**src/rtl/laser_serial_tx_buffered.sv**
```systemverilog
// Laser packet serializer with a one-packet holding buffer.
// A PKT_LENGTH-bit word is sent as UART-style byte frames, most significant
// byte first and LSB first within each byte, with optional parity, one or two
// stop bits and an idle gap after every packet.
module laser_serial_tx_buffered #(
  parameter int CLK_PER_BIT = 54166,
  parameter int PKT_LENGTH  = 288,
  parameter int PARITY_MODE = 0,
  parameter int STOP_BITS   = 1,
  parameter int GAP_BITS    = 2
) (
  input  logic                  clk,
  input  logic                  rst_n,
  input  logic [PKT_LENGTH-1:0] data,
  input  logic                  new_data,
  output logic                  ready,
  output logic                  tx,
  output logic                  busy,
  output logic                  done,
  output logic                  overflow
);

  localparam int NBYTES  = PKT_LENGTH / 8;
  localparam int TW      = (CLK_PER_BIT > 1) ? $clog2(CLK_PER_BIT) : 1;
  localparam int BCW     = $clog2(NBYTES + 1);
  localparam int CNT_MAX = (GAP_BITS > 8) ? GAP_BITS : 8;
  localparam int CW      = $clog2(CNT_MAX + 1);

  localparam logic [TW-1:0]  TIMER_LAST = TW'(CLK_PER_BIT - 1);
  localparam logic [CW-1:0]  DATA_LAST  = CW'(7);
  localparam logic [CW-1:0]  STOP_LAST  = CW'(STOP_BITS - 1);
  localparam logic [CW-1:0]  GAP_LAST   = CW'((GAP_BITS > 0) ? GAP_BITS - 1 : 0);
  localparam logic [BCW-1:0] BYTE_LAST  = BCW'(NBYTES - 1);

  typedef enum logic [2:0] {
    S_IDLE, S_START, S_DATA, S_PARITY, S_STOP, S_GAP
  } state_t;

  typedef enum logic [1:0] {
    SH_KEEP, SH_LOAD_DATA, SH_LOAD_HOLD, SH_NEXT_BYTE
  } shift_op_t;

  // Control registers
  state_t          r_state;
  logic [TW-1:0]   r_timer;
  logic [CW-1:0]   r_bitcnt;
  logic [BCW-1:0]  r_bytecnt;
  logic            r_hold_vld;
  logic            r_tx;
  logic            r_done;
  logic            r_ovf;

  // Data registers (no reset needed: only read while the control says valid)
  logic [PKT_LENGTH-1:0] r_shift;
  logic [PKT_LENGTH-1:0] r_hold;

  // Next-state values
  state_t          w_state_nxt;
  logic [TW-1:0]   w_timer_nxt;
  logic [CW-1:0]   w_bitcnt_nxt;
  logic [BCW-1:0]  w_bytecnt_nxt;
  logic            w_hold_vld_nxt;
  logic            w_tx_nxt;
  logic            w_done_nxt;
  logic            w_ovf_nxt;
  logic            w_hold_load;
  logic            w_pkt_end;
  shift_op_t       w_shift_op;

  logic            w_accept;
  logic            w_bit_end;
  logic [7:0]      w_cur_byte;

  // Parity bit for the byte on the wire; odd mode inverts the XOR.
  function automatic logic parity_bit(input logic [7:0] b);
    parity_bit = (PARITY_MODE == 2) ? ~(^b) : (^b);
  endfunction

  assign w_accept   = new_data && !r_hold_vld;
  assign w_bit_end  = (r_timer == TIMER_LAST);
  assign w_cur_byte = r_shift[PKT_LENGTH-1 -: 8];

  assign ready    = !r_hold_vld;
  assign tx       = r_tx;
  assign busy     = (r_state != S_IDLE);
  assign done     = r_done;
  assign overflow = r_ovf;

  // Next-state, counters, buffer control and the registered value of tx.
  always_comb begin
    w_state_nxt    = r_state;
    w_timer_nxt    = (r_state == S_IDLE || w_bit_end) ? '0 : r_timer + TW'(1);
    w_bitcnt_nxt   = r_bitcnt;
    w_bytecnt_nxt  = r_bytecnt;
    w_hold_vld_nxt = r_hold_vld;
    w_done_nxt     = 1'b0;
    w_ovf_nxt      = new_data && r_hold_vld;
    w_hold_load    = 1'b0;
    w_pkt_end      = 1'b0;
    w_shift_op     = SH_KEEP;
    w_tx_nxt       = 1'b1;

    // Accepted packet: straight to the shifter when idle, else park it.
    if (w_accept) begin
      if (r_state == S_IDLE) begin
        w_shift_op    = SH_LOAD_DATA;
        w_state_nxt   = S_START;
        w_bitcnt_nxt  = '0;
        w_bytecnt_nxt = '0;
      end else begin
        w_hold_load    = 1'b1;
        w_hold_vld_nxt = 1'b1;
      end
    end

    case (r_state)
      S_START: begin
        if (w_bit_end) begin
          w_state_nxt  = S_DATA;
          w_bitcnt_nxt = '0;
        end
      end
      S_DATA: begin
        if (w_bit_end) begin
          if (r_bitcnt == DATA_LAST) begin
            w_state_nxt  = (PARITY_MODE != 0) ? S_PARITY : S_STOP;
            w_bitcnt_nxt = '0;
          end else begin
            w_bitcnt_nxt = r_bitcnt + CW'(1);
          end
        end
      end
      S_PARITY: begin
        if (w_bit_end) begin
          w_state_nxt  = S_STOP;
          w_bitcnt_nxt = '0;
        end
      end
      S_STOP: begin
        if (w_bit_end) begin
          if (r_bitcnt == STOP_LAST) begin
            w_bitcnt_nxt = '0;
            if (r_bytecnt == BYTE_LAST) begin
              w_done_nxt = 1'b1;
              if (GAP_BITS == 0) w_pkt_end = 1'b1;
              else               w_state_nxt = S_GAP;
            end else begin
              w_state_nxt   = S_START;
              w_shift_op    = SH_NEXT_BYTE;
              w_bytecnt_nxt = r_bytecnt + BCW'(1);
            end
          end else begin
            w_bitcnt_nxt = r_bitcnt + CW'(1);
          end
        end
      end
      S_GAP: begin
        if (w_bit_end) begin
          if (r_bitcnt == GAP_LAST) w_pkt_end = 1'b1;
          else                      w_bitcnt_nxt = r_bitcnt + CW'(1);
        end
      end
      default: ;
    endcase

    // End of packet: drain the buffer, or take a request arriving on this
    // very edge directly so it never sits in the buffer while we go idle.
    if (w_pkt_end) begin
      w_bitcnt_nxt  = '0;
      w_bytecnt_nxt = '0;
      if (r_hold_vld) begin
        w_shift_op     = SH_LOAD_HOLD;
        w_hold_vld_nxt = 1'b0;
        w_state_nxt    = S_START;
      end else if (w_accept) begin
        w_shift_op     = SH_LOAD_DATA;
        w_hold_load    = 1'b0;
        w_hold_vld_nxt = 1'b0;
        w_state_nxt    = S_START;
      end else begin
        w_state_nxt = S_IDLE;
      end
    end

    // The byte is stable whenever the next state is DATA or PARITY, since
    // the shifter only moves on entry to START.
    case (w_state_nxt)
      S_START:  w_tx_nxt = 1'b0;
      S_DATA:   w_tx_nxt = w_cur_byte[w_bitcnt_nxt[2:0]];
      S_PARITY: w_tx_nxt = parity_bit(w_cur_byte);
      default:  w_tx_nxt = 1'b1;
    endcase
  end

  // Control state register with synchronous active-low reset.
  always_ff @(posedge clk) begin
    if (!rst_n) begin
      r_state    <= S_IDLE;
      r_timer    <= '0;
      r_bitcnt   <= '0;
      r_bytecnt  <= '0;
      r_hold_vld <= 1'b0;
      r_tx       <= 1'b1;
      r_done     <= 1'b0;
      r_ovf      <= 1'b0;
    end else begin
      r_state    <= w_state_nxt;
      r_timer    <= w_timer_nxt;
      r_bitcnt   <= w_bitcnt_nxt;
      r_bytecnt  <= w_bytecnt_nxt;
      r_hold_vld <= w_hold_vld_nxt;
      r_tx       <= w_tx_nxt;
      r_done     <= w_done_nxt;
      r_ovf      <= w_ovf_nxt;
    end
  end

  // Packet shifter and holding register.
  always_ff @(posedge clk) begin
    case (w_shift_op)
      SH_LOAD_DATA: r_shift <= data;
      SH_LOAD_HOLD: r_shift <= r_hold;
      SH_NEXT_BYTE: r_shift <= r_shift << 8;
      default:      r_shift <= r_shift;
    endcase
    if (w_hold_load) r_hold <= data;
  end

endmodule

```
**config.mk**
```make
export PLATFORM = ihp-sg13g2
export DESIGN_NAME = laser_serial_tx_buffered
export DESIGN_NICKNAME = d
export VERILOG_FILES = /design/src/rtl/laser_serial_tx_buffered.sv
export SDC_FILE = /design/constraint.sdc
export NUM_CORES = 1
export LEC_CHECK = 0
export ABC_AREA = 1
export BUFFER_PORTS_ARGS = -buffer_cell sg13g2_buf_4
export CAP_MARGIN = 15
export CORE_UTILIZATION = 45
export CTS_CLUSTER_DIAMETER = 200
export DETAILED_ROUTE_END_ITERATION = 7
export PLACE_DENSITY = 0.76
export SETUP_SLACK_MARGIN = 0.02
export SYNTH_ARGS = -nofsm -noshare
export SYNTH_HDL_FRONTEND = slang
export SYNTH_SLANG_ARGS = --single-unit
```
**constraint.sdc**
```tcl
create_clock -name clk -period 2.4 [get_ports clk]
set_input_delay 0.6 -clock clk [delete_from_list [all_inputs] [get_ports clk]]
set_output_delay 0.6 -clock clk [all_outputs]
set_load 0.03 [all_outputs]
```
=== Word-level counts from Yosys, hierarchy flattened ===
Index checks and enable logic that the tools add are counted.

* Output and inout port bits: 5
* Bits of input ports: 291
* Flip-flop bits (word level): 609
* Logic and storage cells: 101

* Reductions and logical operators: 13
* Muxes and demuxes: 57
* Bitwise gates (word level): 1
* Add/sub/neg operators: 3
* Magnitude comparators: 1
* Equality and inequality tests: 15

{| class="wikitable"
|+ Operators with widths
! operator !! number
|-
| $pmux 288 s3 || 1
|-
| $mux 4 || 9
|-
| $mux 6 || 6
|-
| $mux 3 || 11
|-
| $mux 1 || 19
|-
| $add 16x1->16 const B || 1
|-
| $eq 16x16->1 const B || 1
|-
| $pmux 4 s4 || 1
|-
| $mux 2 || 7
|-
| $eq 3x2->1 const B || 4
|-
| $pmux 3 s4 || 1
|-
| $reduce_xor 8->1 || 1
|-
| $add 6x1->6 const B || 1
|-
| $eq 3x1->1 const B || 2
|-
| $eq 3x3->1 const B || 2
|-
| $eq 6x6->1 const B || 1
|-
| $reduce_bool 3->1 || 2
|-
| $reduce_or 2->1 || 3
|-
| $add 4x1->4 const B || 1
|-
| $eq 2x2->1 const B || 2
|-
| $eq 4x1->1 const B || 1
|-
| $eq 4x3->1 const B || 1
|-
| $logic_not 4->1 || 1
|-
| $lt 3x4->1 const B || 1
|-
| other kinds (9) || 10
|}

=== Longest topological paths before layout ===
Gate-level depths: netlist (run 1).

* Word-level depth: 12
* Mapped depth: 17
* Gate-level depth less buffers: 15

=== Worst setup path before layout (run 1) ===
OpenSTA, ideal clock, no wires.

* Path type: input to register
* Start point: in new_data
* End point: reg r_shift[105]
* Arrival: 1.755 ns
* Cell stages on the path: 15
* Slack: 0.523 ns
* Library setup time: 0.122 ns
* Path buffers: 4
* Data required time: 2.278 ns
* Cell sequence: buf_1 > nand2_1 > nor2_2 > inv_4 > nand2_2 > nand3_1 > inv_2 > a21oi_2 > buf_8 > inv_2 > nor2_2 > inv_4 > buf_16 > buf_16 > mux2_1

* Longest elaborated chain between the ends: 11
* Elaborated cells on any way between the ends: 14
* Those cells by class: eq/ne: 3; mux: 9; reduce/logical: 2

{| class="wikitable"
|+ RTL lines
! what !! line !! RTL
|-
| start: declaration || 15 || <nowiki>input logic new_data,</nowiki>
|-
| $logic_and 1x1->1 * || 79 || <nowiki>assign w_accept = new_data && !r_hold_vld;</nowiki>
|-
| $mux 1 || 104 || <nowiki>if (w_accept) begin</nowiki>
|-
| $mux 2 || 143 || <nowiki>if (r_bytecnt == BYTE_LAST) begin</nowiki>
|-
| $mux 2 || 141 || <nowiki>if (r_bitcnt == STOP_LAST) begin</nowiki>
|-
| $mux 2 || 140 || <nowiki>if (w_bit_end) begin</nowiki>
|-
| $mux 2 || 116 || <nowiki>case (r_state)</nowiki>
|-
| $mux 2 || 175 || <nowiki>end else if (w_accept) begin</nowiki>
|-
| $mux 2 || 171 || <nowiki>if (r_hold_vld) begin</nowiki>
|-
| $mux 2 * || 168 || <nowiki>if (w_pkt_end) begin</nowiki>
|-
| $eq 2x2->1 / $eq 2x1->1 (equally long branches) || 220 || <nowiki>case (w_shift_op)</nowiki>
|-
| $pmux 288 s3 / $reduce_bool 3->1 (equally long branches) || - ||
|-
| end signal: assignment || 221 || <nowiki>SH_LOAD_DATA: r_shift <= data;</nowiki>
|-
| end signal: assignment || 222 || <nowiki>SH_LOAD_HOLD: r_shift <= r_hold;</nowiki>
|-
| end signal: assignment || 223 || <nowiki>SH_NEXT_BYTE: r_shift <= r_shift << 8;</nowiki>
|-
| end: declaration || 54 || <nowiki>logic [PKT_LENGTH-1:0] r_shift;</nowiki>
|}

Mark *: on every way between the ends. The rest lies on a longest branch, timed or not.
A chain may end at the register's enable or synchronous reset.

=== Worst setup path after layout (run 1) ===
* Start point: reg r_timer[14]
* End point: reg r_shift[54]

* Longest elaborated chain between the ends: 8
* Elaborated cells on any way between the ends: 13
* Those cells by class: eq/ne: 4; mux: 8; reduce/logical: 1

{| class="wikitable"
|+ RTL lines
! what !! line !! RTL
|-
| start: declaration || 45 || <nowiki>logic [TW-1:0] r_timer;</nowiki>
|-
| start signal: assignment || 208 || <nowiki>r_timer <= w_timer_nxt;</nowiki>
|-
| $eq 16x16->1 * || 80 || <nowiki>assign w_bit_end = (r_timer == TIMER_LAST);</nowiki>
|-
| $mux 2 || 140 ||
|-
| $mux 2 || 116 ||
|-
| $mux 2 || 175 ||
|-
| $mux 2 || 171 ||
|-
| $mux 2 * || 168 ||
|-
| $eq 2x2->1 / $eq 2x1->1 (equally long branches) || 220 ||
|-
| $pmux 288 s3 / $reduce_bool 3->1 (equally long branches) || - ||
|}

Marked as above.

==> results of run 1 <==
## synth_stat cells, drive strengths merged
master,count
dfrbpq,609
mux2,395
a22oi,336
nand2,325
nand3,248
inv,228
buf,208
o21ai,191
nor2,57
nor3,22
a21oi,17
xnor2,5
nor4,4
and2,3
nand4,3
nor2b,3
xor2,3
and3,2
nand2b,2
a21o,1
a221oi,1
nand3b,1
or2,1
tiehi,1
## through the flow
step / hold WS [ns] / worst slack (ns) / instances
final: 0.295 / 0.189 / 3798
after global routing: 0.302 / 0.0328 / 3798
after CTS: 0.296 / 0.239 / 3798
after detailed placement: 0.289 / -0.0178 / 3699
after global placement: 0.285 / 0.138 / 3698
after floorplan: 0.274 / 0.523 / 3274
## logic make-up after synthesis
group | Yosys count
flops | 609
compound gates | 546
simple gates | 671
buf+inv | 436
mux | 395
xor+xnor | 8
other cells | 1
## worst max-delay path: cells and delay by family, from the launching register on
kind | cells | cell delay, ns
and+or+nand+nor | 7 | 1.01
buffers and inverters | 4 | 0.58
DFF | 1 | 0.25
AOI/OAI and AO/OA | 2 | 0.22
## flip-flops by register name, summed over array words and instances, names as in the netlist
register	count
done	1
r_state	3
r_shift	288
r_bytecnt	6
r_bitcnt	4
tx	1
r_hold_vld	1
overflow	1
r_hold	288
r_timer	16
## report_power, final
group          switching [mW]  total (mW)  internal (mW)
registers               0.945        17.7           16.8
clock network            3.02        8.95           5.93
logic                    1.10        2.67           1.57
## cell type report
cell class / instances / share of cell area
Sequential cell: 609 / 0.455
Multi-Input combinational cell: 1620 / 0.281
Timing Repair Buffer: 633 / 0.109
Clock buffer: 98 / 0.0679
Tie cell: 609 / 0.0675
Inverter: 228 / 0.0196
Clock inverter: 1 / 0.0000831
## routing by layer
metal | track usage | wire length, µm | vias to the layer above
Metal5 | 0 | 55 | -
Metal2 | 0.244 | 57600 | 10100
Metal3 | 0.169 | 51200 | 568
Metal4 | 0.00100 | 3740 | 5
Metal1 | - | - | 11500
## how the worst max path moves through the flow
stage	from	end	slack [ns]
finish	r_timer[14]	r_shift[54]	0.19
global route	r_timer[0]	r_shift[13]	0.03
CTS	r_timer[4]	r_shift[8]	0.24
detailed placement	new_data	r_shift[54]	-0.02
global placement	new_data	r_shift[180]	0.14
floorplan	new_data	r_shift[105]	0.52
==> run summary, run 1 <==
CELLS AND AREA
----------------------------------------------------------------------------------
Combined area of the multi-input logic cells                             18400 µm²
Share of post-route cells with drive strength above 1                        0.131
Footprint of the flip-flops and latches                                  29800 µm²
Post-synthesis to final-layout area growth                                   24.8%
Summed area of non-filler cells in the final layout                      65500 µm²
Fill count                                                                    5848
Number of diodes                                                                 0
Commonest cells after routing, fill and taps aside                    dfrbpq_1, tiehi, mux2_1
Final net count                                                               4086
Final Util                                                                   0.571

GLOBAL ROUTING
----------------------------------------------------------------------------------
Number of antenna violations at the first check in global routing                0
Largest net degree at the start of global routing                               17
Global-route wire length before repair                                      169 mm
Via count of the first global-routing pass                                   23.2k
Tot GR Track Use                                                             0.102
Global-route congestion overflow total                                           0

POWER AND IR DROP
----------------------------------------------------------------------------------
Total chip power                                                           29.3 mW
Leakage power                                                              3560 nW
Power density cells                                                     448 nW/µm²
Worst ir drop on vdd                                                       16.2 mV

HOLD PATH
----------------------------------------------------------------------------------
Startpoint of the worst hold path                                      r_shift[72]
Hold Path Cell Cnt                                                               2
Worst Hold Path EP                                                     r_shift[72]
Hold Crit Class                                                         reg -> reg

FLOORPLANNING
----------------------------------------------------------------------------------
Core region area                                                        115000 µm²
Initial core utilization                                                     0.457
Die outline area                                                        142000 µm²
Number of tap instances                                                          0
Std-Cell Rows                                                                   89
Die X-Extent                                                                377 µm
Y dimension of the die                                                      377 µm
# IOs                                                                          296

CTS
----------------------------------------------------------------------------------
TritonCTS clock tree                                                         built
Clock latency at the later pin of the worst-skew pair                      0.34 ns
Number of buffers added by the clock tree synthesis step                        94
# hold bufs at CTS                                                               0
Gates resized, CTS repair                                                        0
Post-CTS setup repair buffer count                                               0
Clock tree root buffer cell                                                 buf_16
Max H-tree Level                                                                 4
Max clock buf depth                                                              3
CTS clk-pin slew, worst paths                                              0.02 ns
Clock Sink Count                                                               609

SYNTHESIS
----------------------------------------------------------------------------------
Xor and xnor fraction of the mapped netlist area                           0.00221
Top cell type's share of synthesized area                                    0.568
Main combinational cell family by area after synthesis                multiplexers
Number of library cell types mapped by synthesis                                35
Sequential fraction of the synthesis area                                    0.568
Compound-Gate Fraction of Synth Area                                         0.106
Largest area contributor in the synthesized netlist                       dfrbpq_1
Post-synthesis average cell area                                          19.7 µm²
Synthesis-stage register bit count                                             609
Post-synthesis simple-gate area fraction                                     0.105
Share of cell area taken by muxes after synthesis                            0.137
Warnings, synthesis                                                              1
Synthesized netlist cell count                                                2666
Post-synth design cell area                                              52500 µm²
Main area contributors after synthesis                                dfrbpq_1, mux2_1, a22oi_1, nand2_1, nand3_1

ROUTING
----------------------------------------------------------------------------------
DRC viols                                                                        0
Remaining number of nets flagged by the antenna check after routing              0
Violation count after the first detailed-routing iteration                    1300
Number of vias per cell                                                       5.83
Drt pass-1 iters                                                                 5
Overall routed net length                                                   113 mm
Detailed-route via count                                                     22.2k
Average detailed-routed wire length per instance                           29.6 µm

TIMING
----------------------------------------------------------------------------------
Maximum clock frequency                                                    452 MHz
Remaining max-slew budget at the tightest pin                                0.832
Final Slew Violations                                                            0
Worst clock skew                                                         0.0111 ns
Post-Route Setup TNS                                                          0 ns
Post-route clock period utilization                                          0.921
Max-fanout violation count                                                       1
Final hold violation count                                                       0
Setup repair after global routing missed its margin                          false
Final number of setup-violating endpoints                                        0
Final critical-path required period                                        2.21 ns
Slew @ Worst Pin                                                          0.420 ns

SETUP PATH
----------------------------------------------------------------------------------
R2R setup slack                                                            0.19 ns
Worst reg-to-reg path cell count                                                13
CP max-delay cell                                                         dfrbpq_1
Longest individual stage delay on the worst path                           0.25 ns
Reg2reg start                                                          r_timer[14]
Class of the most critical setup path                                   reg -> reg
Critical Path Fanout Max                                                         8
End of the worst register-to-register path                             r_shift[54]
Crit path capture type                                                        flop
Data arrival, critical path                                                2.42 ns
Cells traversed along the worst timing path                           nand2_1 -> nor2_1 -> nand2_2 -> nor4_2 -> nand3_1 -> nand2_1 -> and2_1 -> buf_8 -> buf_2 -> buf_2 -> buf_1 -> a22oi_1 -> a22oi_1
Critical path launch point type                                               flop
Data required time of the critical path                                    2.60 ns

RUN
----------------------------------------------------------------------------------
Maxcap violations                                                                0

PLACEMENT
----------------------------------------------------------------------------------
Count of input and output buffers                                              295
RePlAce Congestion                                                           0.539
Final HPWL DP                                                              89.4 mm
Cell area after placement                                                61100 µm²

RUN STATUS
----------------------------------------------------------------------------------
Failing checks                                                        max-fanout violations
Status                                                                finished with violations

No activity file was read; power rests on OpenSTA's default activity.
==> run 2, diff against run 1 <==
- GPL_TIMING_DRIVEN: unset -> 0
==> run 2 against run 1 <==
Compared with the run above: the flow still finishes with violations (max-fanout violations); clock-buffer cell count stayed put; clock power rose by 0.9%; setup slack got worse by 0.064 ns; via count increased by 2.7%; wire length increased by 14%; global-route usage rose by 1.4 points; power rose by 0.98%; sequential power barely moved.
==> run summary, run 2 (synthesis results as in run 1) <==
RUN STATUS
-----------------------------------------------------------------------------------
Status                                                                 finished with violations
Failing checks                                                         max-fanout violations

CELLS AND AREA
-----------------------------------------------------------------------------------
Share of post-route cells with drive strength above 1                         0.167   +0.0352
Commonest cells after routing, fill and taps aside                     dfrbpq_1, tiehi, mux2_1
Count of placed standard cells in the final layout, fillers left out           3855   +1.5%
Footprint of the flip-flops and latches                                   29800 µm²   unchanged
Final net count                                                                4143   +1.4%
Post-synthesis to final-layout area growth                                    27.9%
Biggest registers after layout                                         r_hold: 288 flops, r_shift: 288 flops, r_timer: 16 flops
Final Util                                                                    0.585   +0.0141
Number of diodes                                                                  0   unchanged
Fill count                                                                     5776   -1.2%
Combined area of the multi-input logic cells                              18400 µm²   about the same

ROUTING
-----------------------------------------------------------------------------------
Overall routed net length                                                    129 mm   +14%
DRC viols                                                                         0   unchanged
Detailed-route via count                                                      22.8k   +2.7%
Violation count after the first detailed-routing iteration                     1235   -5.0%
Drt pass-1 iters                                                                  5   unchanged
Number of vias per cell                                                        5.90   +1.2%
Remaining number of nets flagged by the antenna check after routing               0   unchanged
Average detailed-routed wire length per instance                            33.4 µm   +13%

PLACEMENT
-----------------------------------------------------------------------------------
RePlAce Congestion                                                            0.527   -2.3%
Final HPWL DP                                                                102 mm   +14%
Count of input and output buffers                                               293   -0.68%
Number of placed instances with taps included                                  3753   +1.5%
Placement-stage worst setup slack                                          -1.49 ns   -1.47 ns

FLOORPLANNING
-----------------------------------------------------------------------------------
Number of tap instances                                                           0   unchanged
Initial core utilization                                                      0.457   unchanged
# IOs                                                                           296   unchanged
Std-Cell Rows                                                                    89   unchanged
Die X-Extent                                                                 377 µm   unchanged
Y dimension of the die                                                       377 µm   unchanged
Core region area                                                         115000 µm²   unchanged
Die outline area                                                         142000 µm²   unchanged

GLOBAL ROUTING
-----------------------------------------------------------------------------------
Global-route wire length before repair                                       186 mm   +10%
Tot GR Track Use                                                              0.116   +0.0142
Number of antenna violations at the first check in global routing                 0   unchanged
Via count of the first global-routing pass                                    23.7k   +2.1%
Largest net degree at the start of global routing                                17   unchanged
Global-route congestion overflow total                                            0   unchanged

SETUP PATH
-----------------------------------------------------------------------------------
Worst reg-to-reg path cell count                                                 17   +4
R2R setup slack                                                             0.19 ns   about the same
Critical Path Fanout Max                                                          8   unchanged
Data required time of the critical path                                     2.63 ns   +0.03 ns
Data arrival, critical path                                                 2.51 ns   +0.09 ns
Class of the most critical setup path                                     in -> reg
End of the worst register-to-register path                             r_shift[206]
Reg2reg start                                                            r_timer[4]
Crit path capture type                                                         flop
Critical path launch point type                                        primary input

TIMING
-----------------------------------------------------------------------------------
Setup repair after global routing missed its margin                            true
Slew @ Worst Pin                                                           0.360 ns   -0.0601 ns
Post-route clock period utilization                                           0.948   +0.0267
Maximum clock frequency                                                     440 MHz   -2.8%
Remaining max-slew budget at the tightest pin                                 0.856   +0.0240
Final critical-path setup slack                                            0.125 ns   -0.0641 ns
Final critical-path required period                                         2.28 ns   +0.0641 ns
Max-fanout violation count                                                        1   unchanged
Final number of setup-violating endpoints                                         0   unchanged
Worst clock skew                                                          0.0306 ns   +0.0195 ns
Final hold violation count                                                        0   unchanged
Final Slew Violations                                                             0   unchanged

POWER AND IR DROP
-----------------------------------------------------------------------------------
Psw                                                                         5.23 mW   +3.2%
Power density cells                                                      441 nW/µm²   -1.5%
Switching fraction of total power                                             0.177   +0.00380
Proportion of power drawn by flip-flops and latches                           0.598   -0.006
Leakage power                                                               3500 nW   -1.8%
Internal power                                                              24.4 mW   +0.51%
Comb pwr share                                                                0.097   +0.006
Clock network power share                                                     0.305   about the same
Worst ir drop on vdd                                                        7.48 mV   -54%

CTS
-----------------------------------------------------------------------------------
Number of buffers added by the clock tree synthesis step                         94   unchanged
# hold bufs at CTS                                                                0   unchanged
Max H-tree Level                                                                  4   unchanged
TritonCTS clock tree                                                          built
Max clock buf depth                                                               3   unchanged
CTS clk-pin slew, worst paths                                               0.02 ns   about the same
Clock Sink Count                                                                609   unchanged
Clock latency at the later pin of the worst-skew pair                       0.35 ns   about the same
Clock tree root buffer cell                                                  buf_16

HOLD PATH
-----------------------------------------------------------------------------------
Worst Hold Path EP                                                      r_shift[93]
Hold Path Cell Cnt                                                                2   unchanged
Startpoint of the worst hold path                                       r_shift[93]
Hold Crit Class                                                          reg -> reg

RUN
-----------------------------------------------------------------------------------
Maxcap violations                                                                 0   unchanged

[run 2: cell count changes in the layout (fill, tap and decap cells not counted), sizes merged]
cell | previous run | this run
buf | 731 | 788
[run 2: layer usage]
metal   vias to the layer above  wire length [µm]  track usage
Metal1                    11700                 -            -
Metal2                    10500             63700        0.269
Metal3                      547             60500        0.198
Metal4                        6              4420      0.00396
Metal5                        -                72            0
[run 2: power by group through the flow]
stage          clock, mW  combinational (mW)  sequential [mW]
6_report            9.03                2.89             17.7
4_1_cts             9.04                2.86             17.7
3_3_place_gp           0                2.65             17.7
2_1_floorplan          0                2.01             17.4
3_5_place_dp           0                2.82             17.8
5_1_grt             9.40                3.14             17.9
[run 2: final cells by class]
type,instances,share of cell area
tie cells,609,0.0658
flip-flops and latches,609,0.444
repair buffers,482,0.0857
clock inverters,1,0.0000811
plain buffers,208,0.0445
clock buffers,98,0.0662
inverters,228,0.0191
multi-input cells,1620,0.274
[run 2: worst max path at each step]
stage / start / endpoint / cells after the start / slack (ns)
2_1_floorplan: new_data / r_shift[105] / 15 / 0.52
3_3_place_gp: new_data / r_shift[150] / 15 / 0.07
3_5_place_dp: new_data / r_shift[199] / 19 / -1.49
4_1_cts: r_timer[0] / r_shift[137] / 16 / 0.04
5_1_grt: r_state[2] / r_shift[151] / 21 / 0.02
6_report: new_data / r_shift[206] / 18 / 0.12
[run 2: critical path: stages]
cell and delay [ns]:
buf_1 0.14, nand2_1 0.17, nor2_2 0.13, inv_4 0.06
nand2_2 0.04, nand3_1 0.12, inv_2 0.07, a21oi_2 0.04
buf_8 0.10, buf_8 0.10, inv_2 0.03, nor2_2 0.05
inv_4 0.05, buf_8 0.08, buf_2 0.21, buf_16 0.13
buf_2 0.16, mux2_1 0.19
[run 2: metrics by stage]
stage,setup TNS [ns],power (mW),hold slack (ns),instance area [µm²]
3_5_place_dp,-233.94,20.6,0.288,62500
2_1_floorplan,0,19.4,0.274,56900
4_1_cts,0,29.6,0.294,67000
6_report,0,29.6,0.297,67100
5_1_grt,0,30.4,0.230,67100
3_3_place_gp,0,20.3,0.281,61200
[run 2: timing repair]
item,CTS,global route
setup buffers,2,1
endpoints found under the hold margin,0,0
gates resized for setup,24,20
pin swaps,2,2
setup endpoints to repair,276,201
==> run 3, diff against run 2 <==
- BUFFER_PORTS_ARGS: -buffer_cell sg13g2_buf_4 -> unset
- DONT_BUFFER_PORTS: unset -> 1
- PLACE_DENSITY: 0.76 -> 0.73
==> run 3 against run 2 <==
Compared with the run above: the run still ends with max-fanout violations unresolved; cell count down 7.5%; sequential share of layout area up 3.0 points; register-to-register slack about the same; critical path type is now reg -> reg; first-iteration DRC count up 3.2%.
==> run summary, run 3 (synthesis results as in run 1) <==
FLOORPLANNING
-----------------------------------------------------------------------------------
Y dimension of the die                                                       377 µm   unchanged
# IOs                                                                           296   unchanged
Die X-Extent                                                                 377 µm   unchanged
Core region area                                                         115000 µm²   unchanged
Std-Cell Rows                                                                    89   unchanged
Initial core utilization                                                      0.457   unchanged
Die outline area                                                         142000 µm²   unchanged
Number of tap instances                                                           0   unchanged

CTS
-----------------------------------------------------------------------------------
Max H-tree Level                                                                  4   unchanged
Clock Sink Count                                                                609   unchanged
CTS clk-pin slew, worst paths                                               0.03 ns   about the same
Clock tree root buffer cell                                                  buf_16
Clock latency at the later pin of the worst-skew pair                       0.34 ns   about the same
# hold bufs at CTS                                                                0   unchanged
Max clock buf depth                                                               3   unchanged
Number of buffers added by the clock tree synthesis step                         94   unchanged
TritonCTS clock tree                                                          built

CELLS AND AREA
-----------------------------------------------------------------------------------
Footprint of the flip-flops and latches                                   29800 µm²   unchanged
Fill count                                                                     6009   +4.0%
Post-synthesis to final-layout area growth                                    19.8%
Combined area of the multi-input logic cells                              18400 µm²   about the same
Commonest cells after routing, fill and taps aside                     dfrbpq_1, tiehi, mux2_1
Number of diodes                                                                  0   unchanged
Biggest registers after layout                                         r_hold: 288 flops, r_shift: 288 flops, r_timer: 16 flops
Final Util                                                                    0.548   -0.0368
Summed area of non-filler cells in the final layout                       62900 µm²   -6.3%
Count of placed standard cells in the final layout, fillers left out           3565   -7.5%
Final net count                                                                3853   -7.0%
Share of post-route cells with drive strength above 1                        0.0990   -0.0675

ROUTING
-----------------------------------------------------------------------------------
DRC viols                                                                         0   unchanged
Drt pass-1 iters                                                                  5   unchanged
Detailed-route via count                                                      21.6k   -4.9%
Overall routed net length                                                    126 mm   -1.9%
Remaining number of nets flagged by the antenna check after routing               0   unchanged
Number of vias per cell                                                        6.07   +2.9%
Average detailed-routed wire length per instance                            35.4 µm   +6.1%
Violation count after the first detailed-routing iteration                     1275   +3.2%

SETUP PATH
-----------------------------------------------------------------------------------
Critical Path Fanout Max                                                          8   unchanged
Longest individual stage delay on the worst path                            0.20 ns   about the same
Data required time of the critical path                                     2.61 ns   -0.02 ns
Data arrival, critical path                                                 2.43 ns   -0.08 ns
Critical path launch point type                                                flop
Crit path buffers/inverters                                                       9   -2
Cells traversed along the worst timing path                            buf_8 -> inv_4 -> nand3_1 -> buf_4 -> nor2_2 -> inv_4 -> nand2_2 -> nand3_1 -> nand2_1 -> and2_1 -> buf_8 -> buf_8 -> buf_4 -> buf_8 -> buf_1 -> a22oi_1 -> a22oi_1
Crit path capture type                                                         flop
Largest delay contributor family on the critical path                  buffers and inverters
Class of the most critical setup path                                    reg -> reg
CP max-delay cell                                                             buf_4
Cell with the most instances on the worst path                                buf_8

PLACEMENT
-----------------------------------------------------------------------------------
Cell area after placement                                                 58300 µm²   -6.8%
RePlAce Congestion                                                            0.516   -2.0%
Number of placed instances with taps included                                  3460   -7.8%
Final HPWL DP                                                                100 mm   -2.0%
Count of input and output buffers                                                 0   -100%
Placement-stage worst setup slack                                          -1.32 ns   +0.168 ns

HOLD PATH
-----------------------------------------------------------------------------------
Hold Crit Class                                                          reg -> reg

TIMING
-----------------------------------------------------------------------------------
Final hold slack                                                           0.296 ns   -0.00132 ns
Final number of setup-violating endpoints                                         0   unchanged
Maximum clock frequency                                                     450 MHz   +2.5%
Setup repair after global routing missed its margin                            true
Remaining max-slew budget at the tightest pin                                 0.868   +0.0114
Post-Route Setup TNS                                                           0 ns   unchanged
Max-fanout violation count                                                        1   unchanged
Final Slew Violations                                                             0   unchanged
Post-route clock period utilization                                           0.925   -0.0230
Final critical-path required period                                         2.22 ns   -0.0551 ns
Worst clock skew                                                         0.00949 ns   -0.0211 ns
Final hold violation count                                                        0   unchanged
Slew @ Worst Pin                                                           0.331 ns   -0.0287 ns
Final critical-path setup slack                                            0.180 ns   +0.0551 ns

POWER AND IR DROP
-----------------------------------------------------------------------------------
Worst ir drop on vdd                                                        12.7 mV   +70%
Power density cells                                                      465 nW/µm²   +5.4%
Switching fraction of total power                                             0.174   -0.00289
Proportion of power drawn by flip-flops and latches                           0.604   +0.006
Total chip power                                                            29.2 mW   -1.3%
Clock network power share                                                     0.309   +0.004
Psw                                                                         5.08 mW   -2.9%
Internal power                                                              24.2 mW   -0.91%
Leakage power                                                               3690 nW   +5.5%
Comb pwr share                                                                0.087   -0.010

GLOBAL ROUTING
-----------------------------------------------------------------------------------
Global-route wire length before repair                                       180 mm   -3.4%
Tot GR Track Use                                                              0.114   -0.00234
Global-route congestion overflow total                                            0   unchanged
Largest net degree at the start of global routing                                17   unchanged
Via count of the first global-routing pass                                    22.4k   -5.6%
Number of antenna violations at the first check in global routing                 0   unchanged

RUN STATUS
-----------------------------------------------------------------------------------
Status                                                                 finished with violations
Failing checks                                                         max-fanout violations

RUN
-----------------------------------------------------------------------------------
Maxcap violations                                                                 0   unchanged

[run 3: cell types whose count changed in the layout (fill, tap and decap cells not counted), sizes merged]
cell	change
buf	-290
[run 3: worst reg2reg max path, delay by kind of cell, from the launching register on]
family	cells	stage delay, ns
buf+inv	9	1.02
flops	1	0.18
simple gates	6	0.68
compound gates	2	0.20
[run 3: worst paths after layout]
check | from | to | slack, ns | depth (start not counted)
worst max register to register | r_state[2] | r_shift[145] | 0.18 | 17
worst min register to register | r_shift[186] | r_shift[186] | 0.30 | 2
worst min-delay path | r_shift[186] | r_shift[186] | 0.30 | 2
worst max-delay path | r_state[2] | r_shift[145] | 0.18 | 17
[run 3: layout make-up]
type | instances | area share
Tie cell | 609 | 0.0703
Multi-Input combinational cell | 1620 | 0.293
Clock inverter | 1 | 0.0000865
Clock buffer | 98 | 0.0707
Timing Repair Buffer | 192 | 0.0243
Sequential cell | 609 | 0.474
Inverter | 228 | 0.0204
Buffer | 208 | 0.0474
[run 3: layer usage]
layer / vias up / GRT usage / wire length, µm
Metal1: 11000 / - / -
Metal4: 11 / 0.00148 / 4030
Metal2: 10000 / 0.263 / 62100
Metal5: - / 0 / 55
Metal3: 553 / 0.196 / 60100
[run 3: timing repair]
action,4_1_cts,5_1_grt
endpoints found under the setup margin,266,195
endpoints found under the hold margin,0,0
setup buffers,1,5
pin swaps,1,2
resized for setup,27,21
[run 3: power by group through the flow]
stage | Combinational [mW] | Sequential, mW | Clock, mW
global placement | 2.32 | 17.7 | 0
CTS | 2.51 | 17.7 | 9.06
floorplan | 2.01 | 17.4 | 0
detailed placement | 2.46 | 17.8 | 0
finish | 2.54 | 17.7 | 9.04
global route | 2.77 | 17.8 | 9.45
